**src/rtl/canny_frame_ctrl.sv**
```systemverilog
// Frame gate in front of the canny edge pipeline: passes whole camera frames only, latches
// per-frame thresholds, tracks frames still inside the pipeline and flags line/frame timing errors.
module canny_frame_ctrl #(
    parameter int unsigned H_ACTIVE = 640,
    parameter int unsigned V_ACTIVE = 480
) (
    input  logic        clk,
    input  logic        rst,
    input  logic [7:0]  gray_data,
    input  logic        gray_hs,
    input  logic        gray_vs,
    input  logic        gray_de,
    input  logic        NMS_vs,
    input  logic        cfg_we,
    input  logic [1:0]  cfg_addr,
    input  logic [7:0]  cfg_wdata,
    output logic [7:0]  pipe_data,
    output logic        pipe_hs,
    output logic        pipe_vs,
    output logic        pipe_de,
    output logic [7:0]  th_high,
    output logic [7:0]  th_low,
    output logic [15:0] frame_cnt,
    output logic        pix_err,
    output logic        line_err,
    output logic        busy,
    output logic        frame_done
);

    typedef enum logic [1:0] {StIdle, StWaitVs, StRun, StDrain} state_e;

    localparam logic [11:0] CntMax = 12'hFFF;

    state_e      state_q, state_d;
    logic        enable_q, enable_d;
    logic [7:0]  th_high_req_q, th_high_req_d;
    logic [7:0]  th_low_req_q, th_low_req_d;
    logic [7:0]  th_high_q, th_high_d;
    logic [7:0]  th_low_q, th_low_d;
    logic [15:0] frame_cnt_q, frame_cnt_d;
    logic [1:0]  inflight_q, inflight_d;
    logic [11:0] pix_cnt_q, pix_cnt_d;
    logic [11:0] line_cnt_q, line_cnt_d;
    logic [7:0]  pipe_data_q, pipe_data_d;
    logic        pipe_hs_q, pipe_hs_d;
    logic        pipe_vs_q, pipe_vs_d;
    logic        pipe_de_q, pipe_de_d;
    logic        gray_vs_q, gray_de_q, nms_vs_q;
    logic        pix_err_q, pix_err_d;
    logic        line_err_q, line_err_d;
    logic        busy_q, busy_d;
    logic        frame_done_q, frame_done_d;

    logic vs_rise, vs_fall, de_fall, nms_fall, pv_rise;
    logic ctrl_wr, err_clr, enter_run, in_run, pass, pix_set, line_set;

    always_comb begin
        vs_rise   = gray_vs & ~gray_vs_q;
        vs_fall   = ~gray_vs & gray_vs_q;
        de_fall   = ~gray_de & gray_de_q;
        nms_fall  = ~NMS_vs & nms_vs_q;
        ctrl_wr   = cfg_we && (cfg_addr == 2'd0);
        err_clr   = ctrl_wr && cfg_wdata[1];
        in_run    = (state_q == StRun);
        enter_run = (state_q == StWaitVs) && enable_q && vs_rise;
        pass      = in_run || enter_run;

        enable_d      = ctrl_wr ? cfg_wdata[0] : enable_q;
        th_high_req_d = (cfg_we && cfg_addr == 2'd1) ? cfg_wdata : th_high_req_q;
        th_low_req_d  = (cfg_we && cfg_addr == 2'd2) ? cfg_wdata : th_low_req_q;

        state_d = state_q;
        unique case (state_q)
            StIdle:   if (enable_q) state_d = StWaitVs;
            StWaitVs: begin
                if (!enable_q)    state_d = StIdle;
                else if (vs_rise) state_d = StRun;
            end
            StRun:    if (vs_fall) state_d = enable_q ? StWaitVs : StDrain;
            StDrain:  if (inflight_q == 2'd0) state_d = StIdle;
            default:  state_d = StIdle;
        endcase

        pipe_data_d = pass ? gray_data : 8'd0;
        pipe_hs_d   = pass & gray_hs;
        pipe_vs_d   = pass & gray_vs;
        pipe_de_d   = pass & gray_de;

        // Thresholds are sampled once per frame so the pipeline never sees a mid-frame change.
        th_high_d   = th_high_q;
        th_low_d    = th_low_q;
        frame_cnt_d = frame_cnt_q;
        if (enter_run) begin
            th_high_d   = th_high_req_q;
            th_low_d    = (th_low_req_q > th_high_req_q) ? th_high_req_q : th_low_req_q;
            frame_cnt_d = frame_cnt_q + 16'd1;
        end

        pv_rise    = pipe_vs_d & ~pipe_vs_q;
        inflight_d = inflight_q;
        if (pv_rise && !nms_fall && inflight_q != 2'd3) begin
            inflight_d = inflight_q + 2'd1;
        end else if (nms_fall && !pv_rise && inflight_q != 2'd0) begin
            inflight_d = inflight_q - 2'd1;
        end
        frame_done_d = nms_fall && (inflight_q != 2'd0);
        busy_d       = (state_d == StRun) || (inflight_d != 2'd0);

        pix_cnt_d = pix_cnt_q;
        if (enter_run || (in_run && de_fall)) begin
            pix_cnt_d = 12'd0;
        end else if (in_run && gray_de && pix_cnt_q != CntMax) begin
            pix_cnt_d = pix_cnt_q + 12'd1;
        end

        line_cnt_d = line_cnt_q;
        if (enter_run) begin
            line_cnt_d = 12'd0;
        end else if (in_run && de_fall && line_cnt_q != CntMax) begin
            line_cnt_d = line_cnt_q + 12'd1;
        end

        // line_cnt_d already includes a last line whose de fall coincides with the vs fall.
        pix_set  = in_run && de_fall && (pix_cnt_q != 12'(H_ACTIVE));
        line_set = in_run && vs_fall && (line_cnt_d != 12'(V_ACTIVE));
        pix_err_d  = (pix_err_q & ~err_clr) | pix_set;
        line_err_d = (line_err_q & ~err_clr) | line_set;
    end

    always_ff @(posedge clk) begin
        if (rst) begin
            state_q       <= StIdle;
            enable_q      <= 1'b0;
            th_high_req_q <= 8'd0;
            th_low_req_q  <= 8'd0;
            th_high_q     <= 8'd0;
            th_low_q      <= 8'd0;
            frame_cnt_q   <= 16'd0;
            inflight_q    <= 2'd0;
            pix_cnt_q     <= 12'd0;
            line_cnt_q    <= 12'd0;
            pipe_data_q   <= 8'd0;
            pipe_hs_q     <= 1'b0;
            pipe_vs_q     <= 1'b0;
            pipe_de_q     <= 1'b0;
            gray_vs_q     <= 1'b0;
            gray_de_q     <= 1'b0;
            nms_vs_q      <= 1'b0;
            pix_err_q     <= 1'b0;
            line_err_q    <= 1'b0;
            busy_q        <= 1'b0;
            frame_done_q  <= 1'b0;
        end else begin
            state_q       <= state_d;
            enable_q      <= enable_d;
            th_high_req_q <= th_high_req_d;
            th_low_req_q  <= th_low_req_d;
            th_high_q     <= th_high_d;
            th_low_q      <= th_low_d;
            frame_cnt_q   <= frame_cnt_d;
            inflight_q    <= inflight_d;
            pix_cnt_q     <= pix_cnt_d;
            line_cnt_q    <= line_cnt_d;
            pipe_data_q   <= pipe_data_d;
            pipe_hs_q     <= pipe_hs_d;
            pipe_vs_q     <= pipe_vs_d;
            pipe_de_q     <= pipe_de_d;
            gray_vs_q     <= gray_vs;
            gray_de_q     <= gray_de;
            nms_vs_q      <= NMS_vs;
            pix_err_q     <= pix_err_d;
            line_err_q    <= line_err_d;
            busy_q        <= busy_d;
            frame_done_q  <= frame_done_d;
        end
    end

    assign pipe_data  = pipe_data_q;
    assign pipe_hs    = pipe_hs_q;
    assign pipe_vs    = pipe_vs_q;
    assign pipe_de    = pipe_de_q;
    assign th_high    = th_high_q;
    assign th_low     = th_low_q;
    assign frame_cnt  = frame_cnt_q;
    assign pix_err    = pix_err_q;
    assign line_err   = line_err_q;
    assign busy       = busy_q;
    assign frame_done = frame_done_q;

endmodule

```
**config.mk**
```make
export PLATFORM = ihp-sg13g2
export DESIGN_NAME = canny_frame_ctrl
export DESIGN_NICKNAME = d
export VERILOG_FILES = /design/src/rtl/canny_frame_ctrl.sv
export SDC_FILE = /design/constraint.sdc
export NUM_CORES = 1
export LEC_CHECK = 0
export BUFFER_PORTS_ARGS = -buffer_cell sg13g2_buf_4
export CAP_MARGIN = 20
export CORE_MARGIN = 35
export CORE_UTILIZATION = 40
export CTS_BUF_LIST = sg13g2_buf_4
export CTS_CLUSTER_DIAMETER = 200
export CTS_CLUSTER_SIZE = 5
export DETAILED_ROUTE_END_ITERATION = 16
export SETUP_SLACK_MARGIN = 0.1
export SLEW_MARGIN = 10
export SYNTH_ARGS = -nofsm -noshare
export SYNTH_HDL_FRONTEND = slang
export SYNTH_SLANG_ARGS = --single-unit
```
**constraint.sdc**
```tcl
create_clock -name clk -period 1.5 [get_ports clk]
set_clock_uncertainty 0.15 [all_clocks]
set_input_delay 0.075 -clock clk [delete_from_list [all_inputs] [get_ports clk]]
set_output_delay 0.075 -clock clk [all_outputs]
set_load 0.02 [all_outputs]
```
==> impl_metrics.toml, run 1 <==
[outcome]
outcome = "finished, violations left"
failing_checks = "fanout limit"

[route]
routed_wirelength_um = 17000
detail_route.first_pass.iterations = 4
route.detailed.drc = 0
vias_per_cell = 5.22
wl_metal3_um = 6540
vias = 4022
antenna_violating_nets_post_route = 0
drt-wirelength-per-cell_um = 22.1
route.metal4.wl_um = 257
wirelength_metal2_um = 10200
drt_first_iter_violations = 134

[worst_setup_path]
timing.reg2reg.worst_path_depth = 6
timing.critical_path.fanout_max = 4
worst-r2r-setup-slack_ns = 0.13
timing.critical_path.slowest_cell_delay_ns = 0.22
worstReg2RegEnd = "line_err$_SDFF_PP0_"
cp-start-kind = "flip-flop"
timing.rr.start = "line_cnt_q[1]$_SDFF_PP0_"
crit_top_cell = "nor4_2"
critPathRequiredTime_ns = 1.53
cp-end-kind = "flip-flop"
critical_path_type = "flip-flop to flip-flop"
cpMaxStageDelayCell = "dfrbpq_1"
critPathArrivalTime_ns = 1.39
crit_path_cell_trace = "nand4_1 > nor4_2 > nand3_1 > xor2_1 > nor4_2 > a21oi_1"

[logic_synthesis]
synth_compound_gate_area_share = 0.0871
synth_area_um2 = 8620
number_of_storage_elements_in_the_synthesis_netlist = 95
yosysUniqueCellTypes = 31
postSynthCellCount = 525
synth_mux_area_frac = 0.00421
postSynth.topFlopCell = "dfrbpq_1"
synth_simple_gate_area_frac = 0.260
largest_family_of_logic_cells_by_synthesized_area = "simple AND/OR/NAND/NOR gates"
synthesis.yosys.warnings = 1
xor_xnor_fraction_of_synth_area = 0.0657
synth.avg_cell_area_um2 = 16.4
seq_area_frac_synth = 0.540

[placed_design]
dpl.cell_count = 698
port_buffers = 71
post_dp_cell_area_um2 = 10400
dpl.hpwl_um = 13100
globalplace.congestion = 0.500

[worst_hold_path]
worst_hold_path_type = "input pin to flip-flop"
min_delay_worst_endpoint = "th_high_req_q[0]$_SDFFE_PP0P_"
min-delay-start = "cfg_addr[1]"
whs_path_depth = 5

[sta]
grt_setup_unrepaired = "yes"
setup_viol = 0
timing.setup.tns_ns = 0
tightest_slew_ns = 0.246
min_clock_period_post_route_ns = 1.37
timing.slew.headroom = 0.902
max_freq_mhz = 731
fanout_violations = 1
finalMaxSlewViolations = 0
finalCritPeriodShare = 0.912
hold_viol = 0
finalHoldWorstSlack_ns = 0.0581

[power_and_ir_drop]
power.total_mw = 4.65
max-vdd-ir-drop_mv = 3.74
leakagePower_nw = 655
power.density_nw_per_um2 = 405

[clock_tree]
level_count_of_the_clock_h_tree = 4
clkLatencyLatePin_ns = 0.30
ctsRootBufferMaster = "buf_4"
cts_tree = "done"
clk_pin_slew_worst_paths_ns = 0.05
clock-sinks = 95
number_of_buffers_inserted_during_clock_tree_synthesis = 17
clockBufferDepth = 2

[die]
placementRows = 38
floorplan.die_area_um2 = 47000
die_height_um = 217
tapcell.inserted = 0
ioPinCount = 72
die_w_um = 217
fp.coreArea_um2 = 21000
initial_util = 0.410

[finish]
fillCellCount = 1185
layout-drive-gt1-share = 0.183
finalInstanceArea_um2 = 11500
num-nets-final = 796
flow.area_growth_from_synthesis_pct = 33.3
num_antenna_cells = 0
layout.cells.non_filler = 770

[grt]
wire_length_of_the_first_global_routing_pass_um = 26300
antenna_violations_before_repair = 0
maximum_number_of_pins_on_one_net_before_global_route_repair = 17
first_global_vias = 4114
grt.total_usage = 0.0478
grt-ovfl-total = 0

[run]
max-cap-violations = 0
synth_stat cells (3+ instances only):
cell type,n,area [um^2]
xnor2_1,17,247
nor4_2,3,65.3
xor2_1,22,319
inv_1,19,103
nor4_1,8,87.1
and2_1,23,209
and3_1,3,38.1
a221oi_1,6,87.1
buf_1,27,196
nor2_1,60,435
nor2b_1,20,181
a22oi_1,4,43.4
nand4_1,10,109
nand3_1,22,200
a21oi_1,48,435
o21ai_1,19,172
nand2b_1,11,99.8
or2_1,5,45.4
nand2_1,75,544
nand3b_1,3,38.1
nor3_1,10,90.7
dfrbpq_1,95,4650
and4_1,4,58.1
registers in the layout, summed over array words and instances, names as in the netlist:
| register | cells |
|---|---|
| pipe_data | 8 |
| pix_cnt_q | 12 |
| pipe_hs | 1 |
| th_low | 8 |
| busy | 1 |
| line_cnt_q | 12 |
| pix_err | 1 |
| frame_done | 1 |
| pipe_de | 1 |
| frame_cnt | 16 |
| th_high | 8 |
| inflight_q | 2 |
| th_high_req_q | 8 |
| state_q | 2 |
| th_low_req_q | 8 |
| pipe_vs | 1 |
| nms_vs_q | 1 |
| enable_q | 1 |
| line_err | 1 |
| gray_de_q | 1 |
| gray_vs_q | 1 |
layout by cell type, fill, tap and decap left out, drive strengths merged:
cell type	netlist	layout
buf	31	152
tiehi	1	95
dfrbpq	95	95
nand2	75	75
nor2	61	61
a21oi	48	48
dlygate4sd3	0	28
and2	23	23
nand3	22	22
xor2	22	22
nor2b	21	21
inv	19	20
o21ai	19	19
xnor2	17	17
nor3	11	11
nand2b	11	11
nor4	11	11
nand4	10	10
a221oi	6	6
or2	5	5
a22oi	4	4
and4	4	4
nand3b	3	3
and3	3	3
mux2	2	2
a21o	1	1
dlygate4sd2	0	1
what timing repair did:
item / in CTS / in global routing
endpoints found under the hold margin: 48 / 0
hold buffers: 29 / 0
pin swaps: 4 / 22
resized for setup: 4 / 46
endpoints found under the setup margin: 22 / 50
setup buffers: 1 / 24
layer usage:
layer / global-route usage / part of all wire / up-vias
Metal2: 0.127 / 0.60 / 1756
Metal4: 0 / 0.015 / 0
Metal3: 0.0704 / 0.39 / 56
Metal1: - / - / 2210
Metal5: 0 / 0 / -
per-stage QoR:
step | setup slack, ns | util
global route | 0.0268 | 0.546
CTS | 0.0888 | 0.529
finish | 0.132 | 0.546
detailed placement | 0.0309 | 0.494
floorplan | 0.0344 | -
global placement | 0.0837 | 0.494
kinds of logic (layout without fill, tap and decap cells):
logic type | Yosys count | count (layout)
other | 1 | 95
AO/OA/AOI/OAI | 78 | 78
flip-flops | 95 | 95
buffers and inverters | 50 | 201
multiplexers | 2 | 2
XOR/XNOR | 39 | 39
AND/OR/NAND/NOR | 260 | 260
worst max-delay path: cells and delay by family, from the launching register on:
kind                      cells  cell delay, ns
xor gates and xnor gates      1            0.13
and+or+nand+nor               4            0.65
AOI/OAI and AO/OA             1            0.08
DFF                           1            0.22
final cells by class:
cell class | count | area [um^2] | area share
repair buffers | 164 | 2060 | 0.179
clock buffers | 17 | 247 | 0.0215
flip-flops and latches | 95 | 4670 | 0.407
multi-input cells | 379 | 3710 | 0.323
inverters | 19 | 103 | 0.00900
clock inverters | 1 | 5.44 | 0.000474
tie cells | 95 | 689 | 0.0600
worst max path at each step:
| stage | from | depth (start not counted) | endpoint | slack, ns |
|---|---|---|---|---|
| finish | line_cnt_q[1]$_SDFF_PP0_ | 6 | line_err$_SDFF_PP0_ | 0.13 |
| global route | line_cnt_q[1]$_SDFF_PP0_ | 6 | line_cnt_q[9]$_SDFF_PP0_ | 0.03 |
| CTS | th_low_req_q[3]$_SDFFE_PP0P_ | 6 | th_low[2]$_SDFFE_PP0P_ | 0.09 |
| detailed placement | th_low_req_q[3]$_SDFFE_PP0P_ | 6 | th_low[2]$_SDFFE_PP0P_ | 0.03 |
| global placement | state_q[1]$_SDFF_PP0_ | 6 | line_err$_SDFF_PP0_ | 0.08 |
| floorplan | state_q[1]$_SDFF_PP0_ | 8 | frame_cnt[15]$_SDFFE_PP0P_ | 0.03 |
power breakdown:
| part | switching, mW | internal [mW] | total, mW |
|---|---|---|---|
| sequential | 0.0118 | 3.44 | 3.45 |
| combinational | 0.130 | 0.125 | 0.256 |
| clock | 0.529 | 0.416 | 0.945 |
| total | 0.671 | 3.98 | 4.65 |
(Power assumes the default switching activity.)
==> run 2, diff against run 1 <==
--- a/config.mk
+++ b/config.mk
@@ -9,11 +9,11 @@
 export CAP_MARGIN = 20
 export CORE_MARGIN = 35
 export CORE_UTILIZATION = 40
-export CTS_BUF_LIST = sg13g2_buf_4
+export CTS_BUF_LIST = sg13g2_buf_8
 export CTS_CLUSTER_DIAMETER = 200
 export CTS_CLUSTER_SIZE = 5
 export DETAILED_ROUTE_END_ITERATION = 16
-export SETUP_SLACK_MARGIN = 0.1
+export SETUP_SLACK_MARGIN = 0.02
 export SLEW_MARGIN = 10
 export SYNTH_ARGS = -nofsm -noshare
 export SYNTH_HDL_FRONTEND = slang
==> impl_metrics.toml, run 2 (same netlist as run 1, synthesis figures left out) <==
[worst_setup_path]
crit_path_cell_trace = "nor2b_2 > buf_1 > nor3_1 > nor3_1 > nand3_1 > buf_2 > a221oi_1"
cpMaxStageDelayCell = "dfrbpq_1"
cp-start-kind = "flip-flop"
timing.reg2reg.worst_path_depth = 7
cp-end-kind = "flip-flop"
critical_path_cell_count = 7
critPathRequiredTime_ns = 1.43
critPathArrivalTime_ns = 1.35
critical_path_buffers_and_inverters = 2
timing.critical_path.slowest_cell_delay_ns = 0.25
critical_path_type = "flip-flop to flip-flop"
cp_top_family = "simple AND/OR/NAND/NOR gates"
timing.critical_path.fanout_max = 6
crit_top_cell = "nor3_1"

[finish]
fillCellCount = 1199
layout_commonest_cell = "tiehi"
num_antenna_cells = 0
num-nets-final = 772
final_cell_mix = "tiehi, dfrbpq_1, nand2_1"
flow.area_growth_from_synthesis_pct = 30.5
largest_register_ff_count = 16
finalInstanceArea_um2 = 11200
layout-drive-gt1-share = 0.153

[route]
drt_first_iter_violations = 141
antenna_violating_nets_post_route = 0
route.metal4.wl_um = 206
route.detailed.drc = 0
vias = 3870
routed_wirelength_um = 16400
drt-wirelength-per-cell_um = 22.0
wl_metal3_um = 6390
detail_route.first_pass.iterations = 4
wirelength_metal2_um = 9840
vias_per_cell = 5.19

[sta]
finalHoldWorstSlack_ns = 0.0147
finalCritPeriodShare = 0.948
max_freq_mhz = 703
grt_setup_unrepaired = "yes"
tightest_slew_ns = 0.369
fanout_violations = 1
timing.slew.headroom = 0.853
finalMaxSlewViolations = 0
timing.setup.tns_ns = 0
hold_viol = 0
min_clock_period_post_route_ns = 1.42
setup_viol = 0

[grt]
grt.total_usage = 0.0469
grt-ovfl-total = 0
antenna_violations_before_repair = 0
wire_length_of_the_first_global_routing_pass_um = 25800
first_global_vias = 4040
maximum_number_of_pins_on_one_net_before_global_route_repair = 17

[power_and_ir_drop]
seqPwrFrac = 0.676
cell_internal_pwr_mw = 4.39
clock_power_share = 0.278
max-vdd-ir-drop_mv = 4.17
leakagePower_nw = 667
power_switching_share = 0.143
combinational_cell_fraction_of_total_power = 0.046
power.density_nw_per_um2 = 456
p_switching_mw = 0.733

[placed_design]
port_buffers = 71
dpl.hpwl_um = 13100
globalplace.congestion = 0.500
post_dp_cell_area_um2 = 10400

[clock_tree]
clkLatencyLatePin_ns = 0.23
number_of_buffers_inserted_during_clock_tree_synthesis = 17
clockBufferDepth = 2
ctsRootBufferMaster = "buf_8"
clk_pin_slew_worst_paths_ns = 0.03
cts_tree = "done"
clock-sinks = 95
level_count_of_the_clock_h_tree = 4

[run]
max-cap-violations = 0

[die]
fp.coreArea_um2 = 21000
floorplan.die_area_um2 = 47000
tapcell.inserted = 0
ioPinCount = 72
die_height_um = 217
placementRows = 38
die_w_um = 217
initial_util = 0.410

[worst_hold_path]
whs_path_depth = 3
worst_hold_path_type = "input pin to flip-flop"

[outcome]
outcome = "finished, violations left"
failing_checks = "fanout limit"
[run 2: worst paths after layout]
kind / from / endpoint / slack (ns)
setup / recovery: th_high_req_q[4]$_SDFFE_PP0P_ / th_low[2]$_SDFFE_PP0P_ / 0.08
hold / removal: rst / pipe_de$_SDFF_PP0_ / 0.01
setup reg to reg: th_high_req_q[4]$_SDFFE_PP0P_ / th_low[2]$_SDFFE_PP0P_ / 0.08
hold reg to reg: line_cnt_q[3]$_SDFF_PP0_ / line_cnt_q[3]$_SDFF_PP0_ / 0.15
[run 2: final cells by class]
| type | count | area [um^2] | area share |
|---|---|---|---|
| inverters | 19 | 103 | 0.00920 |
| clock inverters | 1 | 5.44 | 0.000484 |
| repair buffers | 140 | 1750 | 0.156 |
| clock buffers | 17 | 401 | 0.0357 |
| tie cells | 95 | 689 | 0.0613 |
| multi-input cells | 379 | 3640 | 0.323 |
| flip-flops and latches | 95 | 4660 | 0.414 |
[run 2: metrics by stage]
step | std cells | util | total power, mW | setup WS [ns]
floorplan | 619 | - | 3.61 | 0.0344
global route | 746 | 0.535 | 5.28 | -0.00490
detailed placement | 698 | 0.494 | 3.67 | 0.0309
global placement | 698 | 0.494 | 3.67 | 0.0837
finish | 746 | 0.535 | 5.12 | 0.0780
CTS | 736 | 0.529 | 5.15 | 0.0423
[run 2: worst register-to-register path, stage delays in order, from the launching register on]
cell and delay [ns]:
dfrbpq_1 0.25, nor2b_2 0.17, buf_1 0.11, nor3_1 0.05
nor3_1 0.11, nand3_1 0.14, buf_2 0.14, a221oi_1 0.16
[run 2: power by group through the flow]
stage	Sequential (mW)	Clock [mW]	Combinational (mW)
after floorplan	3.49	0	0.116
after global placement	3.50	0	0.173
after detailed placement	3.50	0	0.175
after CTS	3.46	1.48	0.211
after global routing	3.46	1.56	0.260
final	3.46	1.42	0.236
[run 2: what timing repair did]
item | in CTS | in global routing
setup buffers | 0 | 10
resized for setup | 1 | 16
hold buffers | 20 | 0
pin swaps | 0 | 7
setup endpoints to repair | 1 | 24
endpoints found under the hold margin | 33 | 0
[run 2: metal layers]
metal   global-route usage  vias to the layer above  part of all wire
Metal1                   -                     2163                 -
Metal2               0.124                     1658              0.60
Metal3              0.0693                       47              0.39
Metal4                   0                        2             0.013
Metal5                   0                        -           0.00061
==> run 3, diff against run 2 <==
==> constraint.sdc (replaced) <==
create_clock -name clk -period 1.3 [get_ports clk]
set_clock_uncertainty 0.15 [all_clocks]
set_input_delay 0.065 -clock clk [delete_from_list [all_inputs] [get_ports clk]]
set_output_delay 0.065 -clock clk [all_outputs]
set_load 0.02 [all_outputs]
==> impl_metrics.toml, run 3 (same netlist as run 1, synthesis figures left out) <==
[sta]
minimum_setup_slack_in_the_final_design_ns = -0.0403
min_clock_period_post_route_ns = 1.34
setup_viol = 7
tightest_slew_ns = 0.381
timing.setup.tns_ns = -0.110
max_freq_mhz = 746
grt_setup_unrepaired = "yes"
fanout_violations = 1
finalMaxSlewViolations = 0
timing.slew.headroom = 0.848
finalCritPeriodShare = 1.03
hold_viol = 0

[placed_design]
dpl.hpwl_um = 13500
port_buffers = 71
dp_worst_setup_slack_ns = -0.110
globalplace.congestion = 0.508
post_dp_cell_area_um2 = 10800

[outcome]
outcome = "finished, violations left"
failing_checks = "fanout limit, setup timing"

[clock_tree]
level_count_of_the_clock_h_tree = 4
cts_tree = "done"
clock-sinks = 95
ctsRootBufferMaster = "buf_8"
clkLatencyLatePin_ns = 0.23
clockBufferDepth = 2
number_of_buffers_inserted_during_clock_tree_synthesis = 17
clk_pin_slew_worst_paths_ns = 0.03

[worst_setup_path]
cpMaxStageDelayCell = "dfrbpq_2"
timing.rr.start = "line_cnt_q[1]$_SDFF_PP0_"
crit_path_cell_trace = "nand4_1 > nor4_2 > nand3_1 > xor2_1 > nor4_2 > a21oi_1"
critPathArrivalTime_ns = 1.30
cp-end-kind = "flip-flop"
timing.critical_path.fanout_max = 3
worstReg2RegEnd = "line_err$_SDFF_PP0_"
timing.critical_path.slowest_cell_delay_ns = 0.19
critical_path_type = "flip-flop to flip-flop"
timing.reg2reg.worst_path_depth = 6
crit_top_cell = "nor4_2"
worst-r2r-setup-slack_ns = -0.04
cp-start-kind = "flip-flop"
critPathRequiredTime_ns = 1.26

[power_and_ir_drop]
power.density_nw_per_um2 = 495
cell_internal_pwr_mw = 5.08
seqPwrFrac = 0.672
power.total_mw = 5.94
p_switching_mw = 0.861
clock_power_share = 0.279
max-vdd-ir-drop_mv = 5.52
power_switching_share = 0.145
leakagePower_nw = 631
combinational_cell_fraction_of_total_power = 0.049

[die]
die_height_um = 217
initial_util = 0.410
die_w_um = 217
floorplan.die_area_um2 = 47000
placementRows = 38
ioPinCount = 72
tapcell.inserted = 0
fp.coreArea_um2 = 21000

[finish]
finalInstanceArea_um2 = 12000
layout-drive-gt1-share = 0.194
register_area_um2 = 4670
largest_register_ff_count = 16
layout_commonest_cell = "tiehi"
final_cell_mix = "tiehi, dfrbpq_1, buf_1"
multi_input_gate_area_in_the_final_layout_um2 = 3730
num-nets-final = 840
fillCellCount = 1157
finish.utilization = 0.571
num_antenna_cells = 0
flow.area_growth_from_synthesis_pct = 39.2

[route]
drt_first_iter_violations = 201
drt-wirelength-per-cell_um = 21.4
wl_metal3_um = 6690
detail_route.first_pass.iterations = 4
route.detailed.drc = 0
wirelength_metal2_um = 10400
routed_wirelength_um = 17400
vias = 4145
antenna_violating_nets_post_route = 0
vias_per_cell = 5.09
route.metal4.wl_um = 323

[grt]
maximum_number_of_pins_on_one_net_before_global_route_repair = 17
grt-ovfl-total = 0
antenna_violations_before_repair = 0
wire_length_of_the_first_global_routing_pass_um = 27000
grt.total_usage = 0.0486
first_global_vias = 4299

[run]
max-cap-violations = 0

[worst_hold_path]
worst_hold_path_type = "input pin to flip-flop"
min_delay_worst_endpoint = "th_low_req_q[3]$_SDFFE_PP0P_"
whs_path_depth = 4
min-delay-start = "cfg_addr[0]"
-- run 3: power groups by stage --
stage	clock [mW]	combinational, mW	sequential [mW]
2_1_floorplan	0	0.134	4.03
3_3_place_gp	0	0.219	4.03
3_5_place_dp	0	0.220	4.03
4_1_cts	1.71	0.263	3.99
5_1_grt	1.80	0.320	3.99
6_report	1.66	0.291	3.99
-- run 3: cell type report --
| type | instances | area share |
|---|---|---|
| timing repair buffer | 208 | 0.201 |
| clock buffer | 17 | 0.0334 |
| tie | 95 | 0.0575 |
| clock inverter | 1 | 0.000454 |
| multi-input combinational | 379 | 0.311 |
| inverter | 19 | 0.00862 |
| sequential | 95 | 0.389 |
-- run 3: repair_timing --
item,in CTS,in global routing
pin swaps,19,47
resized for setup,18,38
setup buffers,9,17
endpoints found under the setup margin,50,58
endpoints found under the hold margin,35,0
hold buffers,21,0
-- run 3: worst max-delay path by stage --
stage | from | slack, ns | cells after the start | to
after global placement | state_q[1]$_SDFF_PP0_ | -0.04 | 7 | frame_cnt[8]$_SDFFE_PP0P_
final | line_cnt_q[1]$_SDFF_PP0_ | -0.04 | 6 | line_err$_SDFF_PP0_
after CTS | state_q[1]$_SDFF_PP0_ | -0.03 | 7 | frame_cnt[13]$_SDFFE_PP0P_
after global routing | line_cnt_q[1]$_SDFF_PP0_ | -0.14 | 6 | line_err$_SDFF_PP0_
after detailed placement | state_q[1]$_SDFF_PP0_ | -0.11 | 6 | line_err$_SDFF_PP0_
after floorplan | state_q[1]$_SDFF_PP0_ | -0.16 | 8 | frame_cnt[15]$_SDFFE_PP0P_
-- run 3: worst max-delay path: cells and delay by family, from the launching register on --
family | cells | cell delay (ns)
xor gates and xnor gates | 1 | 0.14
and+or+nand+nor | 4 | 0.65
AOI/OAI and AO/OA | 1 | 0.08
DFF | 1 | 0.19
-- run 3: per-stage QoR --
step                hold WS [ns]  instances
floorplan                0.00154        619
global placement          0.0656        751
detailed placement        0.0673        751
CTS                       0.0314        799
global route              0.0224        814
finish                    0.0410        814
-- run 3: routing by layer --
metal,vias to the layer above,share of wire,track usage
Metal1,2300,-,-
Metal2,1794,0.60,0.130
Metal3,51,0.38,0.0699
Metal4,0,0.019,0.00118
Metal5,-,0,0
